**src/rtl/status_flag_unit_if.sv**
```systemverilog
// Bundle of flag-unit signals between the ALU/sequencer side and the flag unit.
// The master drives flag writes, condition setup and stack commands; the slave returns state.
interface status_flag_unit_if #(
  parameter int FLAG_WIDTH  = 4,
  parameter int NUM_COND    = 2,
  parameter int STACK_DEPTH = 4
);
  localparam int LVL_W = $clog2(STACK_DEPTH + 1);

  logic [FLAG_WIDTH-1:0]          status_in;
  logic                           status_write_en_in;
  logic [FLAG_WIDTH-1:0]          status_mask_in;
  logic [NUM_COND*FLAG_WIDTH-1:0] cond_sel_in;
  logic [NUM_COND*2-1:0]          cond_mode_in;
  logic [NUM_COND-1:0]            cond_eval_en_in;
  logic                           push_in;
  logic                           pop_in;
  logic                           err_clear_in;
  logic [FLAG_WIDTH-1:0]          status_out;
  logic [NUM_COND-1:0]            cond_out;
  logic [LVL_W-1:0]               stack_level_out;
  logic                           stack_full_out;
  logic                           stack_empty_out;
  logic                           stack_err_out;

  modport master (
    output status_in, status_write_en_in, status_mask_in, cond_sel_in, cond_mode_in,
           cond_eval_en_in, push_in, pop_in, err_clear_in,
    input  status_out, cond_out, stack_level_out, stack_full_out, stack_empty_out,
           stack_err_out
  );

  modport slave (
    input  status_in, status_write_en_in, status_mask_in, cond_sel_in, cond_mode_in,
           cond_eval_en_in, push_in, pop_in, err_clear_in,
    output status_out, cond_out, stack_level_out, stack_full_out, stack_empty_out,
           stack_err_out
  );
endinterface

```
**src/rtl/status_flag_unit.sv**
```systemverilog
// Status flag register with per-channel registered condition evaluation and a
// LIFO save/restore stack for interrupt/call entry and exit.
module status_flag_unit #(
  parameter int FLAG_WIDTH  = 4,
  parameter int NUM_COND    = 2,
  parameter int STACK_DEPTH = 4
) (
  input logic              clk_in,
  input logic              reset_n_in,
  status_flag_unit_if.slave bus
);
  localparam int LVL_W = $clog2(STACK_DEPTH + 1);

  function automatic logic eval_cond(input logic [FLAG_WIDTH-1:0] f,
                                     input logic [FLAG_WIDTH-1:0] s,
                                     input logic [1:0]            m);
    logic any_hit;
    logic all_hit;
    any_hit = |(f & s);
    all_hit = &(f | ~s);
    case (m)
      2'b00:   eval_cond = any_hit;
      2'b01:   eval_cond = ~any_hit;
      2'b10:   eval_cond = all_hit;
      default: eval_cond = ~all_hit;
    endcase
  endfunction

  logic [FLAG_WIDTH-1:0] flags_p1;
  logic [NUM_COND-1:0]   cond_p1;
  logic [LVL_W-1:0]      lvl_p1;
  logic                  err_p1;
  logic [FLAG_WIDTH-1:0] stack_mem [STACK_DEPTH];

  logic                  push_ok_p0;
  logic                  pop_ok_p0;
  logic                  stack_fault_p0;
  logic [FLAG_WIDTH-1:0] pop_data_p0;
  logic [FLAG_WIDTH-1:0] flags_next_p0;

  // Stage p0: decode stack command; push+pop together is a no-op.
  always_comb begin
    push_ok_p0     = bus.push_in && !bus.pop_in && (lvl_p1 != LVL_W'(STACK_DEPTH));
    pop_ok_p0      = bus.pop_in && !bus.push_in && (lvl_p1 != '0);
    stack_fault_p0 = (bus.push_in && !bus.pop_in && (lvl_p1 == LVL_W'(STACK_DEPTH))) ||
                     (bus.pop_in && !bus.push_in && (lvl_p1 == '0));
  end

  always_comb begin
    pop_data_p0 = '0;
    for (int i = 0; i < STACK_DEPTH; i++) begin
      if (lvl_p1 == LVL_W'(i + 1)) pop_data_p0 = stack_mem[i];
    end
  end

  // A successful restore overrides the ALU write entirely, mask included.
  always_comb begin
    flags_next_p0 = flags_p1;
    if (pop_ok_p0)
      flags_next_p0 = pop_data_p0;
    else if (bus.status_write_en_in)
      flags_next_p0 = (flags_p1 & ~bus.status_mask_in) | (bus.status_in & bus.status_mask_in);
  end

  // Stage p1: registered state.
  always_ff @(posedge clk_in or negedge reset_n_in) begin
    if (!reset_n_in) begin
      flags_p1 <= '0;
      lvl_p1   <= '0;
      err_p1   <= 1'b0;
    end else begin
      flags_p1 <= flags_next_p0;
      if (push_ok_p0)
        lvl_p1 <= lvl_p1 + LVL_W'(1);
      else if (pop_ok_p0)
        lvl_p1 <= lvl_p1 - LVL_W'(1);
      if (stack_fault_p0)
        err_p1 <= 1'b1;
      else if (bus.err_clear_in)
        err_p1 <= 1'b0;
    end
  end

  // Conditions see the flags as they stood before this edge's write or restore.
  always_ff @(posedge clk_in or negedge reset_n_in) begin
    if (!reset_n_in) begin
      cond_p1 <= '0;
    end else begin
      for (int k = 0; k < NUM_COND; k++) begin
        if (bus.cond_eval_en_in[k])
          cond_p1[k] <= eval_cond(flags_p1, bus.cond_sel_in[k*FLAG_WIDTH +: FLAG_WIDTH],
                                  bus.cond_mode_in[2*k +: 2]);
      end
    end
  end

  always_ff @(posedge clk_in) begin
    for (int i = 0; i < STACK_DEPTH; i++) begin
      if (push_ok_p0 && (lvl_p1 == LVL_W'(i))) stack_mem[i] <= flags_p1;
    end
  end

  assign bus.status_out      = flags_p1;
  assign bus.cond_out        = cond_p1;
  assign bus.stack_level_out = lvl_p1;
  assign bus.stack_full_out  = (lvl_p1 == LVL_W'(STACK_DEPTH));
  assign bus.stack_empty_out = (lvl_p1 == '0);
  assign bus.stack_err_out   = err_p1;
endmodule

```
**src/flat_wrapper.sv**
```systemverilog
// flat-port wrapper written by rule: the top's interface ports become plain ports
module status_flag_unit_flat 
#(
  parameter int FLAG_WIDTH  = 4,
  parameter int NUM_COND    = 2,
  parameter int STACK_DEPTH = 4
)
  (clk_in, reset_n_in, bus_status_in, bus_status_write_en_in, bus_status_mask_in, bus_cond_sel_in, bus_cond_mode_in, bus_cond_eval_en_in, bus_push_in, bus_pop_in, bus_err_clear_in, bus_status_out, bus_cond_out, bus_stack_level_out, bus_stack_full_out, bus_stack_empty_out, bus_stack_err_out);
  status_flag_unit_if #(.FLAG_WIDTH(FLAG_WIDTH), .NUM_COND(NUM_COND), .STACK_DEPTH(STACK_DEPTH)) bus_i ();
  input logic clk_in;
  input logic reset_n_in;
  input wire logic [$bits(bus_i.status_in)-1:0] bus_status_in;
  input wire logic [$bits(bus_i.status_write_en_in)-1:0] bus_status_write_en_in;
  input wire logic [$bits(bus_i.status_mask_in)-1:0] bus_status_mask_in;
  input wire logic [$bits(bus_i.cond_sel_in)-1:0] bus_cond_sel_in;
  input wire logic [$bits(bus_i.cond_mode_in)-1:0] bus_cond_mode_in;
  input wire logic [$bits(bus_i.cond_eval_en_in)-1:0] bus_cond_eval_en_in;
  input wire logic [$bits(bus_i.push_in)-1:0] bus_push_in;
  input wire logic [$bits(bus_i.pop_in)-1:0] bus_pop_in;
  input wire logic [$bits(bus_i.err_clear_in)-1:0] bus_err_clear_in;
  output wire logic [$bits(bus_i.status_out)-1:0] bus_status_out;
  output wire logic [$bits(bus_i.cond_out)-1:0] bus_cond_out;
  output wire logic [$bits(bus_i.stack_level_out)-1:0] bus_stack_level_out;
  output wire logic [$bits(bus_i.stack_full_out)-1:0] bus_stack_full_out;
  output wire logic [$bits(bus_i.stack_empty_out)-1:0] bus_stack_empty_out;
  output wire logic [$bits(bus_i.stack_err_out)-1:0] bus_stack_err_out;
  assign bus_i.status_in = bus_status_in;
  assign bus_i.status_write_en_in = bus_status_write_en_in;
  assign bus_i.status_mask_in = bus_status_mask_in;
  assign bus_i.cond_sel_in = bus_cond_sel_in;
  assign bus_i.cond_mode_in = bus_cond_mode_in;
  assign bus_i.cond_eval_en_in = bus_cond_eval_en_in;
  assign bus_i.push_in = bus_push_in;
  assign bus_i.pop_in = bus_pop_in;
  assign bus_i.err_clear_in = bus_err_clear_in;
  assign bus_status_out = bus_i.status_out;
  assign bus_cond_out = bus_i.cond_out;
  assign bus_stack_level_out = bus_i.stack_level_out;
  assign bus_stack_full_out = bus_i.stack_full_out;
  assign bus_stack_empty_out = bus_i.stack_empty_out;
  assign bus_stack_err_out = bus_i.stack_err_out;
  status_flag_unit #(.FLAG_WIDTH(FLAG_WIDTH), .NUM_COND(NUM_COND), .STACK_DEPTH(STACK_DEPTH)) u_core (.clk_in(clk_in), .reset_n_in(reset_n_in), .bus(bus_i));
endmodule
```
**config.mk**
```make
export PLATFORM = asap7
export DESIGN_NAME = status_flag_unit_flat
export DESIGN_NICKNAME = d
export VERILOG_FILES = /design/src/rtl/status_flag_unit_if.sv /design/src/rtl/status_flag_unit.sv /design/src/flat_wrapper.sv
export SDC_FILE = /design/constraint.sdc
export NUM_CORES = 1
export LEC_CHECK = 0
export BUFFER_PORTS_ARGS = -buffer_cell BUFx4_ASAP7_75t_R
export CORE_MARGIN = 1
export CORE_UTILIZATION = 55
export CORNER = TC
export DETAILED_ROUTE_END_ITERATION = 16
export GPL_TIMING_DRIVEN = 0
export PLACE_DENSITY = 0.81
export REMOVE_ABC_BUFFERS = 1
export SLEW_MARGIN = 20
export SYNTH_ARGS = -nofsm -noshare
export SYNTH_HDL_FRONTEND = slang
export SYNTH_SLANG_ARGS = --single-unit
```
**constraint.sdc**
```tcl
# times in ps, capacitances in fF
create_clock -name clk_in -period 565 [get_ports clk_in]
set_input_delay 113 -clock clk_in [delete_from_list [all_inputs] [get_ports clk_in]]
set_output_delay 113 -clock clk_in [all_outputs]
set_load 2 [all_outputs]
```
### Word-level counts from Yosys, hierarchy flattened

Memory sizes are Yosys's and may differ from the RTL's.
Cells that the tools add are included.

* bitwise gates (word level): 14
* mux-type cells: 29
* add/sub/neg operators: 2
* reductions and logical operators: 27
* eq/ne operators: 9

Operators with widths (count)
* 4-bit two-way mux: 9
* 4-bit OR reduction: 5
* 4-bit bitwise AND: 4
* 1-bit two-way mux: 13
* 4-bit inverter: 3
* 4-bit OR: 3
* 1-bit logical AND: 10
* 4-bit AND reduction: 2
* 3-bit by 2-bit equality test with 1-bit output, second input constant: 2
* 2-bit two-way mux: 3
* 3-bit two-way mux: 2
* 1-bit one-hot mux with 3 select lines: 2
* 2-bit nonzero test: 3
* 2-bit by 1-bit equality test with 1-bit output, second input constant: 2
* 2-bit equality test, second input constant: 2
* 2-bit logical NOT: 2
* 1-bit inverter: 4
* 3-bit by 1-bit adder with 3-bit output, second input constant: 1
* 3-bit by 1-bit equality test with 1-bit output, second input constant: 1
* 3-bit equality test, second input constant: 1
* 3-bit logical NOT: 1
* 3-bit inequality test, second input constant: 1
* 3-bit nonzero test: 1
* 3-bit by 1-bit subtractor with 3-bit output, second input constant: 1
* 2 further kinds: 3

* memories kept: 1
* flip-flop bits (word level): 10
* memory bits (writable): 16
* output and inout port bits: 12
* input bits: 28
* word-level logic and storage cells: 87

Memory list
* u_core.stack_mem: depth 4, bits a word 4, rd ports 4, clocked after Yosys merged registers in 0, wr ports 1, RTL line status_flag_unit.sv:33 `logic [FLAG_WIDTH-1:0] stack_mem [STACK_DEPTH];`

### Longest topological paths before layout

Gate-level depths: netlist (run 1).

* depth after elaboration: 10
* depth in mapped cells: 7
* mapped depth without buffers: 5

### Worst setup path after synthesis (run 1)

No wires, ideal clock.

* kind: register to output
* start: reg u_core.lvl_p1[2], in the netlist u_core.bus.stack_level_out[2]
* end: out bus_stack_full_out
* cell stages (with the launch flop): 4
* buffers on the path: 1
* arrival: 141.3 ps
* required time: 452.0 ps
* slack: 310.7 ps
* path through: DFFASRHQNx1 BUFx6f OR3x2 INVx2

* word-level cells in the longest chain between the ends: 1

RTL lines
* from (decl): RTL line status_flag_unit.sv:31 `logic [LVL_W-1:0] lvl_p1;`
* from (signal assigned): RTL line status_flag_unit.sv:74 `lvl_p1 <= lvl_p1 + LVL_W'(1);`
* from (signal assigned): RTL line status_flag_unit.sv:76 `lvl_p1 <= lvl_p1 - LVL_W'(1);`
* 3-bit equality test: RTL line status_flag_unit.sv:106 `assign bus.stack_full_out = (lvl_p1 == LVL_W'(STACK_DEPTH));`
* to (decl): RTL line flat_wrapper.sv:24 `output wire logic [$bits(bus_i.stack_full_out)-1:0] bus_stack_full_out;`

Every way passes these cells.

### Worst setup path in the final report (run 1)

* start: reg u_core.lvl_p1[0], in the netlist u_core.bus.stack_level_out[0]
* end: out bus_stack_full_out

Same word-level chain as after synthesis.

==> results of run 1 <==
==> cells by family (layout without fill, tap and decap cells) <==
group           after synthesis  in the layout  share of synthesized area (%)
compound gates               51             51                           26.8
simple gates                 68             68                           26.4
other cells                   1             10                          0.182
xor+xnor                      1              1                          0.669
flops                        26             26                           35.3
buf+inv                      36             68                           10.6
==> registers in the layout, indices dropped and copies added, names as in the netlist <==
name / cells
u_core.stack_mem: 16
u_core.bus.status_out: 4
u_core.bus.stack_level_out: 3
u_core.bus.cond_out: 2
u_core.bus.stack_err_out: 1
==> final cells by class <==
| type | instances | area, sq um | area share, % |
|---|---|---|---|
| clock buffer | 4 | 0.292 | 1.02 |
| inverter | 25 | 1.24 | 4.31 |
| multi-input combinational | 120 | 12.9 | 45.0 |
| sequential | 26 | 8.46 | 29.4 |
| tap | 48 | 1.40 | 4.87 |
| tie | 10 | 0.437 | 1.52 |
| timing repair buffer | 39 | 3.98 | 13.9 |
==> final timing paths <==
path	startpoint	end	slack, ps
worst min-delay path	u_core.stack_mem[0][1]$_DFFE_PP_	u_core.stack_mem[0][1]$_DFFE_PP_	50
max in group asynchronous	reset_n_in	u_core.bus.stack_level_out[2]$_DFFE_PN0P_	492
worst max register to register	u_core.bus.stack_level_out[0]$_DFFE_PN0P_	u_core.stack_mem[2][2]$_DFFE_PP_	260
min in group asynchronous	reset_n_in	u_core.bus.cond_out[1]$_DFFE_PN0P_	55
worst min register to register	u_core.stack_mem[0][1]$_DFFE_PP_	u_core.stack_mem[0][1]$_DFFE_PP_	50
worst max-delay path	u_core.bus.stack_level_out[0]$_DFFE_PN0P_	bus_stack_full_out	146
==> cells in the final DEF, fill, tap and decap left out, drive strengths merged <==
cell	netlist	routed
AND2	5	5
AND3	19	19
AND4	1	1
AND5	2	2
AO21	2	2
AO22	6	6
AO222	1	1
AO32	1	1
AOI21	13	13
AOI221	2	2
BUF	11	43
DFFASRHQN	10	10
DFFHQN	16	16
INV	25	25
NAND2	21	21
NOR2	3	3
OA21	13	13
OA211	6	6
OA31	4	4
OAI21	3	3
OR3	10	10
OR4	3	3
OR5	4	4
TIEHI	1	10
XOR2	1	1
==> per-layer routing <==
metal / GRT usage, % / part of all wire, % / vias up
M2: 18.4 / 36 / 984
M5: 2.93 / 4.8 / 0
M7: 0 / 0 / -
M4: 2.08 / 6.9 / 32
M1: - / - / 714
M3: 17.8 / 51 / 99
M6: 0 / 0 / 0
==> stage by stage <==
step,total power [mW],std cells
3_5_place_dp,0.274,268
4_1_cts,0.295,272
2_1_floorplan,0.232,181
6_report,0.295,272
3_3_place_gp,0.271,268
5_1_grt,0.305,272
==> worst reg2reg max path: cells and delay by family (launching register included) <==
family	cells	stage delay, ps
AOI/OAI and AO/OA	1	24
buffers and inverters	1	36
DFF	1	128
and+or+nand+nor	2	104
==> power by group through the flow <==
| stage | Sequential, mW | Combinational, mW | Clock (mW) |
|---|---|---|---|
| floorplan | 0.126 | 0.106 | 0 |
| global placement | 0.131 | 0.140 | 0 |
| detailed placement | 0.132 | 0.142 | 0 |
| CTS | 0.130 | 0.143 | 0.0229 |
| global route | 0.132 | 0.149 | 0.0242 |
| finish | 0.130 | 0.143 | 0.0224 |
==> results.toml, run 1 <==
[outcome]
outcome = "finished, final reports clean"

[hold_path]
worstHoldPathType = "flop to flop"
hold-path-cell-count = 1

[critical_path]
timing.critical_path.buf_inv = 3
path_depth = 4
worstSetupStartpointType = "flop"
timing_worst_setup_path_type = "flop to output port"
rr_worst_depth = 4
path_cells = "INVx4 > OR3x2 > INVx2 > BUFx4"
critical_path.max_fanout = 16
worst_setup_path_end_kind = "output port"
worst_path_max_delay_cell = "DFFASRHQNx1"
largest_stage_delay_on_the_critical_path_ps = 128
cp_top_family = "flip-flops"
critical_path_arrival_ps = 306
required_ps = 452

[timing]
finalSetupViolCount = 0
final-hold-violation-count = 0
grt_setup_unrepaired = "no"
maxSlewHeadroom_pct = 52.6
fin_worst_hold_slack_ps = 50.2
tightestPinTransition_ps = 152
timing.final.ws_setup_ps = 146
period_minus_slack_ps = 419
final-max-slew-violation-count = 0
final_min_period_over_clock_period_pct = 74.2
final.setup.tns_ps = 0
fmax_mhz = 2390
clock_skew_ps = 6.64

[clock_tree]
clock_tree.buffer_depth = 2
clock_sinks = 26
holdBufCountCts = 0
cts_root_buf = "BUFx2"
clk_transition_reported_paths_ps = 43
cts_htree_levels = 1
insertion_delay_ps = 50
tritoncts = "done"
cts_buffers = 3
setup_bufs_post_cts = 0
cts-resized-gates = 0

[synth]
post_synth_main_area_contributors = "DFFHQNx1 (19%), DFFASRHQNx1 (16%), NAND2x1 (7.7%), AOI21x1 (6.3%), AND3x1 (6.2%)"
synth.avg_cell_area_sq_um = 0.131
synth_common_cells = "NAND2x1 (21), AND3x1 (17), INVx1 (17)"
warning_count_from_the_yosys_run = 1
synth_seq_cells = 26
syn-cell-area_sq_um = 24.0
netlist-cell-type-count = 34
synth-async-reset-ratio_pct = 38.5
synth_largest_type_area_fraction_pct = 19.5
seq_area_frac_synth_pct = 35.3
syn_inst = 183
netlist.top_cell.by_area = "DFFHQNx1"
synth_flop_cell = "DFFHQNx1"
yosys.cell_count.top_type = "NAND2x1"

[die]
fp-row-count = 24
die_h_um = 8.60
floorplan.die.width_um = 8.60
boundaryPins = 40
core_region_area_sq_um = 42.3
initial_core_util_pct = 56.6
die_outline_area_sq_um = 74.0

[cells_and_area]
num_antenna_cells = 0
final_net_count = 253
final_cell_area_sq_um = 28.7
fillers = 233
syn_to_final_growth_pct = 19.8
postLayoutCoreUtil_pct = 67.8
drive_gt1_share_pct = 37.5

[pwr]
p_seq_share_pct = 44.1
power.internal_uw = 180
vdd.ir_drop.worst_v = 0.00298
netSwitchingFraction_pct = 39.2
p_leak_nw = 21.8
power_density_mw_per_mm2 = 10300
power.clock.fraction_pct = 7.6
netSwitchingPower_uw = 116
combPwrFrac_pct = 48.3

[detailed_routing]
detail_route.vias_per_cell = 6.72
drt-m2-wl_um = 184
detailroute.via_count = 1829
wl_um = 505
m4_wirelength_um = 35
routed-wl-m3_um = 260
drt-pass1-iter-count = 2
detail_route.iter0.violations = 61
detail_route.drc_violations = 0
detail_route.wl_per_cell_um = 1.86
postRouteAntennaNets = 0

[place]
postPlaceCellArea_sq_um = 28.4
place.gp.congestion = 0.527
io_buffers = 39
dp_hpwl_um = 402
dpl_worst_slack_ps = 214

[global_routing]
number_of_global_route_vias_before_repair = 1813
grt_overflow = 0
grt_pass1_wl_um = 827
grt.total_usage_pct = 8.57
pin_count_of_the_biggest_net_entering_global_routing = 17

[flow_run]
cap_violations = 0
No activity file was read; power rests on OpenSTA's default activity.
==> run 2: changes to the inputs <==
--- a/config.mk
+++ b/config.mk
@@ -7,11 +7,11 @@
 export LEC_CHECK = 0
 export BUFFER_PORTS_ARGS = -buffer_cell BUFx4_ASAP7_75t_R
 export CORE_MARGIN = 1
-export CORE_UTILIZATION = 55
+export CORE_UTILIZATION = 50
 export CORNER = TC
 export DETAILED_ROUTE_END_ITERATION = 16
 export GPL_TIMING_DRIVEN = 0
-export PLACE_DENSITY = 0.81
+export PLACE_DENSITY = 0.78
 export REMOVE_ABC_BUFFERS = 1
 export SLEW_MARGIN = 20
 export SYNTH_ARGS = -nofsm -noshare
==> constraint.sdc (replaced) <==
# times in ps, capacitances in fF
create_clock -name clk_in -period 360 [get_ports clk_in]
set_input_delay 72 -clock clk_in [delete_from_list [all_inputs] [get_ports clk_in]]
set_output_delay 72 -clock clk_in [all_outputs]
set_load 2 [all_outputs]
==> run 2 against run 1 <==
Hold slack got worse by 37 ps. Sequential power increased by 48%. Sequential cell count unchanged. Clock power increased by 74%. Global-route usage decreased by 0.77 points. Register-to-register slack got worse by 170 ps. Die area increased by 7.6%. Routed wire length decreased by 3.4%. Largest cell class unchanged.
==> results.toml, run 2 (synthesized netlist as in run 1, its figures left out) <==
[timing]
grt_setup_unrepaired = "no"
final_min_period_over_clock_period_pct = 90.7
clock_skew_ps = 5.00
final-hold-violation-count = 0
final.setup.tns_ps = 0
fin_worst_hold_slack_ps = 12.8
finalSetupViolCount = 0
final-max-slew-violation-count = 0
fmax_mhz = 3060
tightestPinTransition_ps = 99.6
maxSlewHeadroom_pct = 68.9
period_minus_slack_ps = 327

[critical_path]
critical_path.max_fanout = 11
worst_path_max_delay_cell = "DFFASRHQNx1"
worstSetupStartpointType = "flop"
timing_worst_setup_path_type = "flop to output port"
required_ps = 288
critical_path_arrival_ps = 255
largest_stage_delay_on_the_critical_path_ps = 105
path_cells = "OR3x2 > INVx2 > BUFx4"
timing.critical_path.buf_inv = 2
worst_setup_path_end_kind = "output port"
cp_top_family = "flip-flops"

[clock_tree]
cts_htree_levels = 1
clock_tree.buffer_depth = 2
insertion_delay_ps = 51
tritoncts = "done"
holdBufCountCts = 0
clk_transition_reported_paths_ps = 44
cts-resized-gates = 0
clock_sinks = 26
cts_buffers = 3
cts_root_buf = "BUFx2"

[place]
postPlaceCellArea_sq_um = 28.5
place.gp.congestion = 0.510
io_buffers = 39
dp_hpwl_um = 371

[cells_and_area]
mostFrequentLayoutCells = "BUFx4 (39), NAND2x1 (21), INVx1 (17), AND3x1 (17), DFFHQNx1 (16)"
drive_gt1_share_pct = 38.6
postLayoutCoreUtil_pct = 63.1
largest_register_ffs = 16
most_common_cell_after_layout_fill_and_taps_aside = "BUFx4"
num_antenna_cells = 0
final_cell_area_sq_um = 29.2
max_flop_register = "u_core.stack_mem"
final_net_count = 257
syn_to_final_growth_pct = 22.0

[pwr]
p_leak_nw = 22.5
power_density_mw_per_mm2 = 16300
design_power_total_uw = 476
vdd.ir_drop.worst_v = 0.00319

[hold_path]
worstHoldPathType = "input port to async pin"

[die]
floorplan.die.width_um = 8.92
die_h_um = 8.92
fp-row-count = 25
initial_core_util_pct = 51.8
boundaryPins = 40
core_region_area_sq_um = 46.3
die_outline_area_sq_um = 79.6

[detailed_routing]
detail_route.vias_per_cell = 6.74
detailroute.via_count = 1873
detail_route.wl_per_cell_um = 1.76
detail_route.drc_violations = 0
detail_route.iter0.violations = 100
drt-pass1-iter-count = 2
postRouteAntennaNets = 0
wl_um = 488

[flow_run]
cap_violations = 0

[outcome]
outcome = "finished, final reports clean"

[global_routing]
number_of_global_route_vias_before_repair = 1734
grt_pass1_wl_um = 784
grt.total_usage_pct = 7.80
grt_overflow = 0
pin_count_of_the_biggest_net_entering_global_routing = 15
[run 2: cell count changes in the layout (fill, tap and decap cells not counted), sizes merged]
| cell | change |
|---|---|
| BUF | +4 |
[run 2: timing repair]
action                                  CTS  global route
hold endpoints to repair                  0             0
endpoints found under the setup margin    1             1
gates cloned                              0             0
setup buffers                             2             2
[run 2: report_power, final]
part / total, mW / switching [mW] / internal (mW)
Combinational: 0.245 / 0.115 / 0.129
Clock: 0.0389 / 0.0252 / 0.0137
Sequential: 0.192 / 0.0431 / 0.149
[run 2: layout make-up]
class,count,area [sq um]
sequential,26,8.46
inverter,25,1.24
multi-input combinational,120,12.9
timing repair buffer,43,4.39
tie,10,0.437
fill,265,17.1
tap,50,1.46
clock buffer,4,0.335
[run 2: layer usage]
layer	global-route usage [%]	wire, um
M2	17.9	189
M3	15.2	228
M4	1.99	41
M5	2.86	29
M6	0	0
M7	0	0
[run 2: worst paths after layout]
path                                                           startpoint                                         to  slack, ps  depth (start not counted)
worst max-delay path            u_core.bus.stack_level_out[2]$_DFFE_PN0P_                         bus_stack_full_out         33                          3
worst min-delay path                                           reset_n_in         u_core.bus.cond_out[0]$_DFFE_PN0P_         13                          1
worst max register to register  u_core.bus.stack_level_out[2]$_DFFE_PN0P_           u_core.stack_mem[2][2]$_DFFE_PP_         91                          4
worst min register to register           u_core.stack_mem[0][1]$_DFFE_PP_           u_core.stack_mem[0][1]$_DFFE_PP_         51                          1
max in group asynchronous                                      reset_n_in  u_core.bus.stack_level_out[2]$_DFFE_PN0P_        330                          1
min in group clk_in                      u_core.stack_mem[0][1]$_DFFE_PP_           u_core.stack_mem[0][1]$_DFFE_PP_         51                          1
[run 2: through the flow]
| step | setup slack (ps) | std cells |
|---|---|---|
| after floorplan | 87.9 | 181 |
| after global placement | 49.8 | 270 |
| after detailed placement | 49.0 | 270 |
| after CTS | 4.96 | 276 |
| after global routing | 25.5 | 278 |
| final | 33.5 | 278 |
[run 2: worst reg2reg max path: cells and delay by family, from the launching register on]
kind / cells / stage delay, ps
buffers and inverters: 1 / 33
AOI/OAI and AO/OA: 1 / 24
and+or+nand+nor: 2 / 98
DFF: 1 / 106
==> run 3: changes to the inputs <==
==> constraint.sdc (replaced) <==
# times in ps, capacitances in fF
create_clock -name clk_in -period 360 [get_ports clk_in]
set_input_delay 36 -clock clk_in [delete_from_list [all_inputs] [get_ports clk_in]]
set_output_delay 36 -clock clk_in [all_outputs]
set_load 2 [all_outputs]
==> run 3 against run 2 <==
Largest cell class unchanged. Hold slack better by 2.9 ps. Clock-buffer cell count stayed put. Register-to-register slack worse by 25 ps. Global-route usage is 0.083 points higher. Worst setup slack worse by 12 ps. Power is 2.2% lower. Clock skew is 0.20 ps lower. Via count is 1.7% lower. Utilization is 0.57 points lower. Die area stayed put.
==> results.toml, run 3 (synthesized netlist as in run 1, its figures left out) <==
[cells_and_area]
multiInputGateArea_sq_um = 12.9
final_cell_area_sq_um = 29.0
max_flop_register = "u_core.stack_mem"
mostFrequentLayoutCells = "BUFx4 (39), NAND2x1 (21), INVx1 (17), AND3x1 (17), DFFHQNx1 (16)"
largest_register_ffs = 16
num_antenna_cells = 0
most_common_cell_after_layout_fill_and_taps_aside = "BUFx4"
regArea_sq_um = 8.46
fin_cells = 276
syn_to_final_growth_pct = 20.9
drive_gt1_share_pct = 38.1
fillers = 267
final_net_count = 255

[global_routing]
grt_use_m2_pct = 17.9
pin_count_of_the_biggest_net_entering_global_routing = 17
grt.total_usage_pct = 7.88
grt_use_m3_pct = 15.7
grt_pass1_wl_um = 792
top_usage_layer = "M2"
grt_overflow = 0
globalRoutem4Util_pct = 1.84
number_of_global_route_vias_before_repair = 1729

[outcome]
outcome = "finished, final reports clean"

[timing]
maxSlewHeadroom_pct = 54.1
final-max-slew-violation-count = 0
fin_worst_hold_slack_ps = 15.7
clock_skew_ps = 4.80
final_min_period_over_clock_period_pct = 94.0
final-hold-violation-count = 0
fmax_mhz = 2960
final.setup.tns_ps = 0
grt_setup_unrepaired = "no"
timing.final.ws_setup_ps = 21.7
finalSetupViolCount = 0
tightestPinTransition_ps = 147
period_minus_slack_ps = 338

[critical_path]
critical_path.max_fanout = 16
critPathCapture = "bus_stack_full_out"
worstReg2RegStart = "u_core.bus.stack_level_out[0]$_DFFE_PN0P_"
largest_stage_delay_on_the_critical_path_ps = 128
r2r_slack_ps = 66
worst_setup_path_end_kind = "output port"
crit_start = "u_core.bus.stack_level_out[0]$_DFFE_PN0P_"
rr_worst_depth = 5
timing_worst_setup_path_type = "flop to output port"
timing.rr.end = "u_core.bus.status_out[1]$_DFFE_PN0P_"
worstSetupStartpointType = "flop"
worst_path_max_delay_cell = "DFFASRHQNx1"
path_cells = "INVx4 > OR3x2 > INVx2 > BUFx4"
critical_path_arrival_ps = 302
required_ps = 324

[clock_tree]
clock_sinks = 26
clock_tree.buffer_depth = 2
cts_htree_levels = 1
clk_transition_reported_paths_ps = 44
insertion_delay_ps = 51
tritoncts = "done"
cts_buffers = 3
cts_root_buf = "BUFx2"

[flow_run]
cap_violations = 0

[detailed_routing]
detail_route.vias_per_cell = 6.67
detail_route.wl_per_cell_um = 1.78
detail_route.drc_violations = 0
detail_route.iter0.violations = 86
wl_um = 491
detailroute.via_count = 1842
drt-pass1-iter-count = 2
postRouteAntennaNets = 0

[pwr]
vdd.ir_drop.worst_v = 0.00318
p_leak_nw = 22.0
power_density_mw_per_mm2 = 16100

[place]
dp_cells = 270
postPlaceCellArea_sq_um = 28.5
io_buffers = 39
dpl_worst_slack_ps = 67.3
dp_hpwl_um = 371
place.gp.congestion = 0.510

[die]
fp-row-count = 25
core_region_area_sq_um = 46.3
die_h_um = 8.92
die_outline_area_sq_um = 79.6
boundaryPins = 40
initial_core_util_pct = 51.8
floorplan.die.width_um = 8.92

[hold_path]
worstHoldPathType = "input port to async pin"
==> run 3: repair_timing <==
item                      in CTS  in global routing
hold endpoints to repair      10                  0
hold buffers                   2                  0
setup buffers                  0                  0
resized for setup              0                  0
==> run 3: stage by stage <==
step	power [mW]	util [%]
finish	0.466	62.6
global route	0.482	62.6
CTS	0.466	62.6
detailed placement	0.430	61.5
global placement	0.428	61.5
floorplan	0.365	-
==> run 3: worst max-delay path: cells and delay by family (launching register included) <==
| kind | cells | cell delay [ps] |
|---|---|---|
| flops | 1 | 128 |
| buf+inv | 3 | 73 |
| simple gates | 1 | 49 |
==> run 3: cell type report <==
type / count / share of cell area [%]
Tap cell: 50 / 5.03
Tie cell: 10 / 1.51
Sequential cell: 26 / 29.2
Timing Repair Buffer: 41 / 14.2
Clock buffer: 4 / 1.16
Inverter: 25 / 4.28
Multi-Input combinational cell: 120 / 44.6
==> run 3: power breakdown <==
| part | internal (mW) | total (mW) | switching, mW |
|---|---|---|---|
| sequential | 0.149 | 0.204 | 0.0549 |
| combinational | 0.121 | 0.222 | 0.101 |
| clock | 0.0137 | 0.0391 | 0.0254 |
| total | 0.284 | 0.466 | 0.181 |
==> run 3: worst min path at each step <==
stage                     slack, ps                            endpoint       start  cells after the start
after floorplan                  15  u_core.bus.cond_out[0]$_DFFE_PN0P_  reset_n_in                      0
after global placement           40  u_core.bus.cond_out[1]$_DFFE_PN0P_  reset_n_in                      1
after detailed placement         41  u_core.bus.cond_out[1]$_DFFE_PN0P_  reset_n_in                      1
after CTS                        15  u_core.bus.cond_out[0]$_DFFE_PN0P_  reset_n_in                      3
after global routing             15  u_core.bus.cond_out[0]$_DFFE_PN0P_  reset_n_in                      3
final                            16  u_core.bus.cond_out[0]$_DFFE_PN0P_  reset_n_in                      3
==> run 3: metal layers <==
| layer | vias to the layer above | part of all wire, % | wire length, um |
|---|---|---|---|
| M7 | - | 0 | 0 |
| M6 | 0 | 0 | 0 |
| M5 | 0 | 5.7 | 28 |
| M4 | 34 | 9.4 | 46 |
| M3 | 117 | 48 | 236 |
| M2 | 973 | 37 | 180 |
| M1 | 718 | - | - |
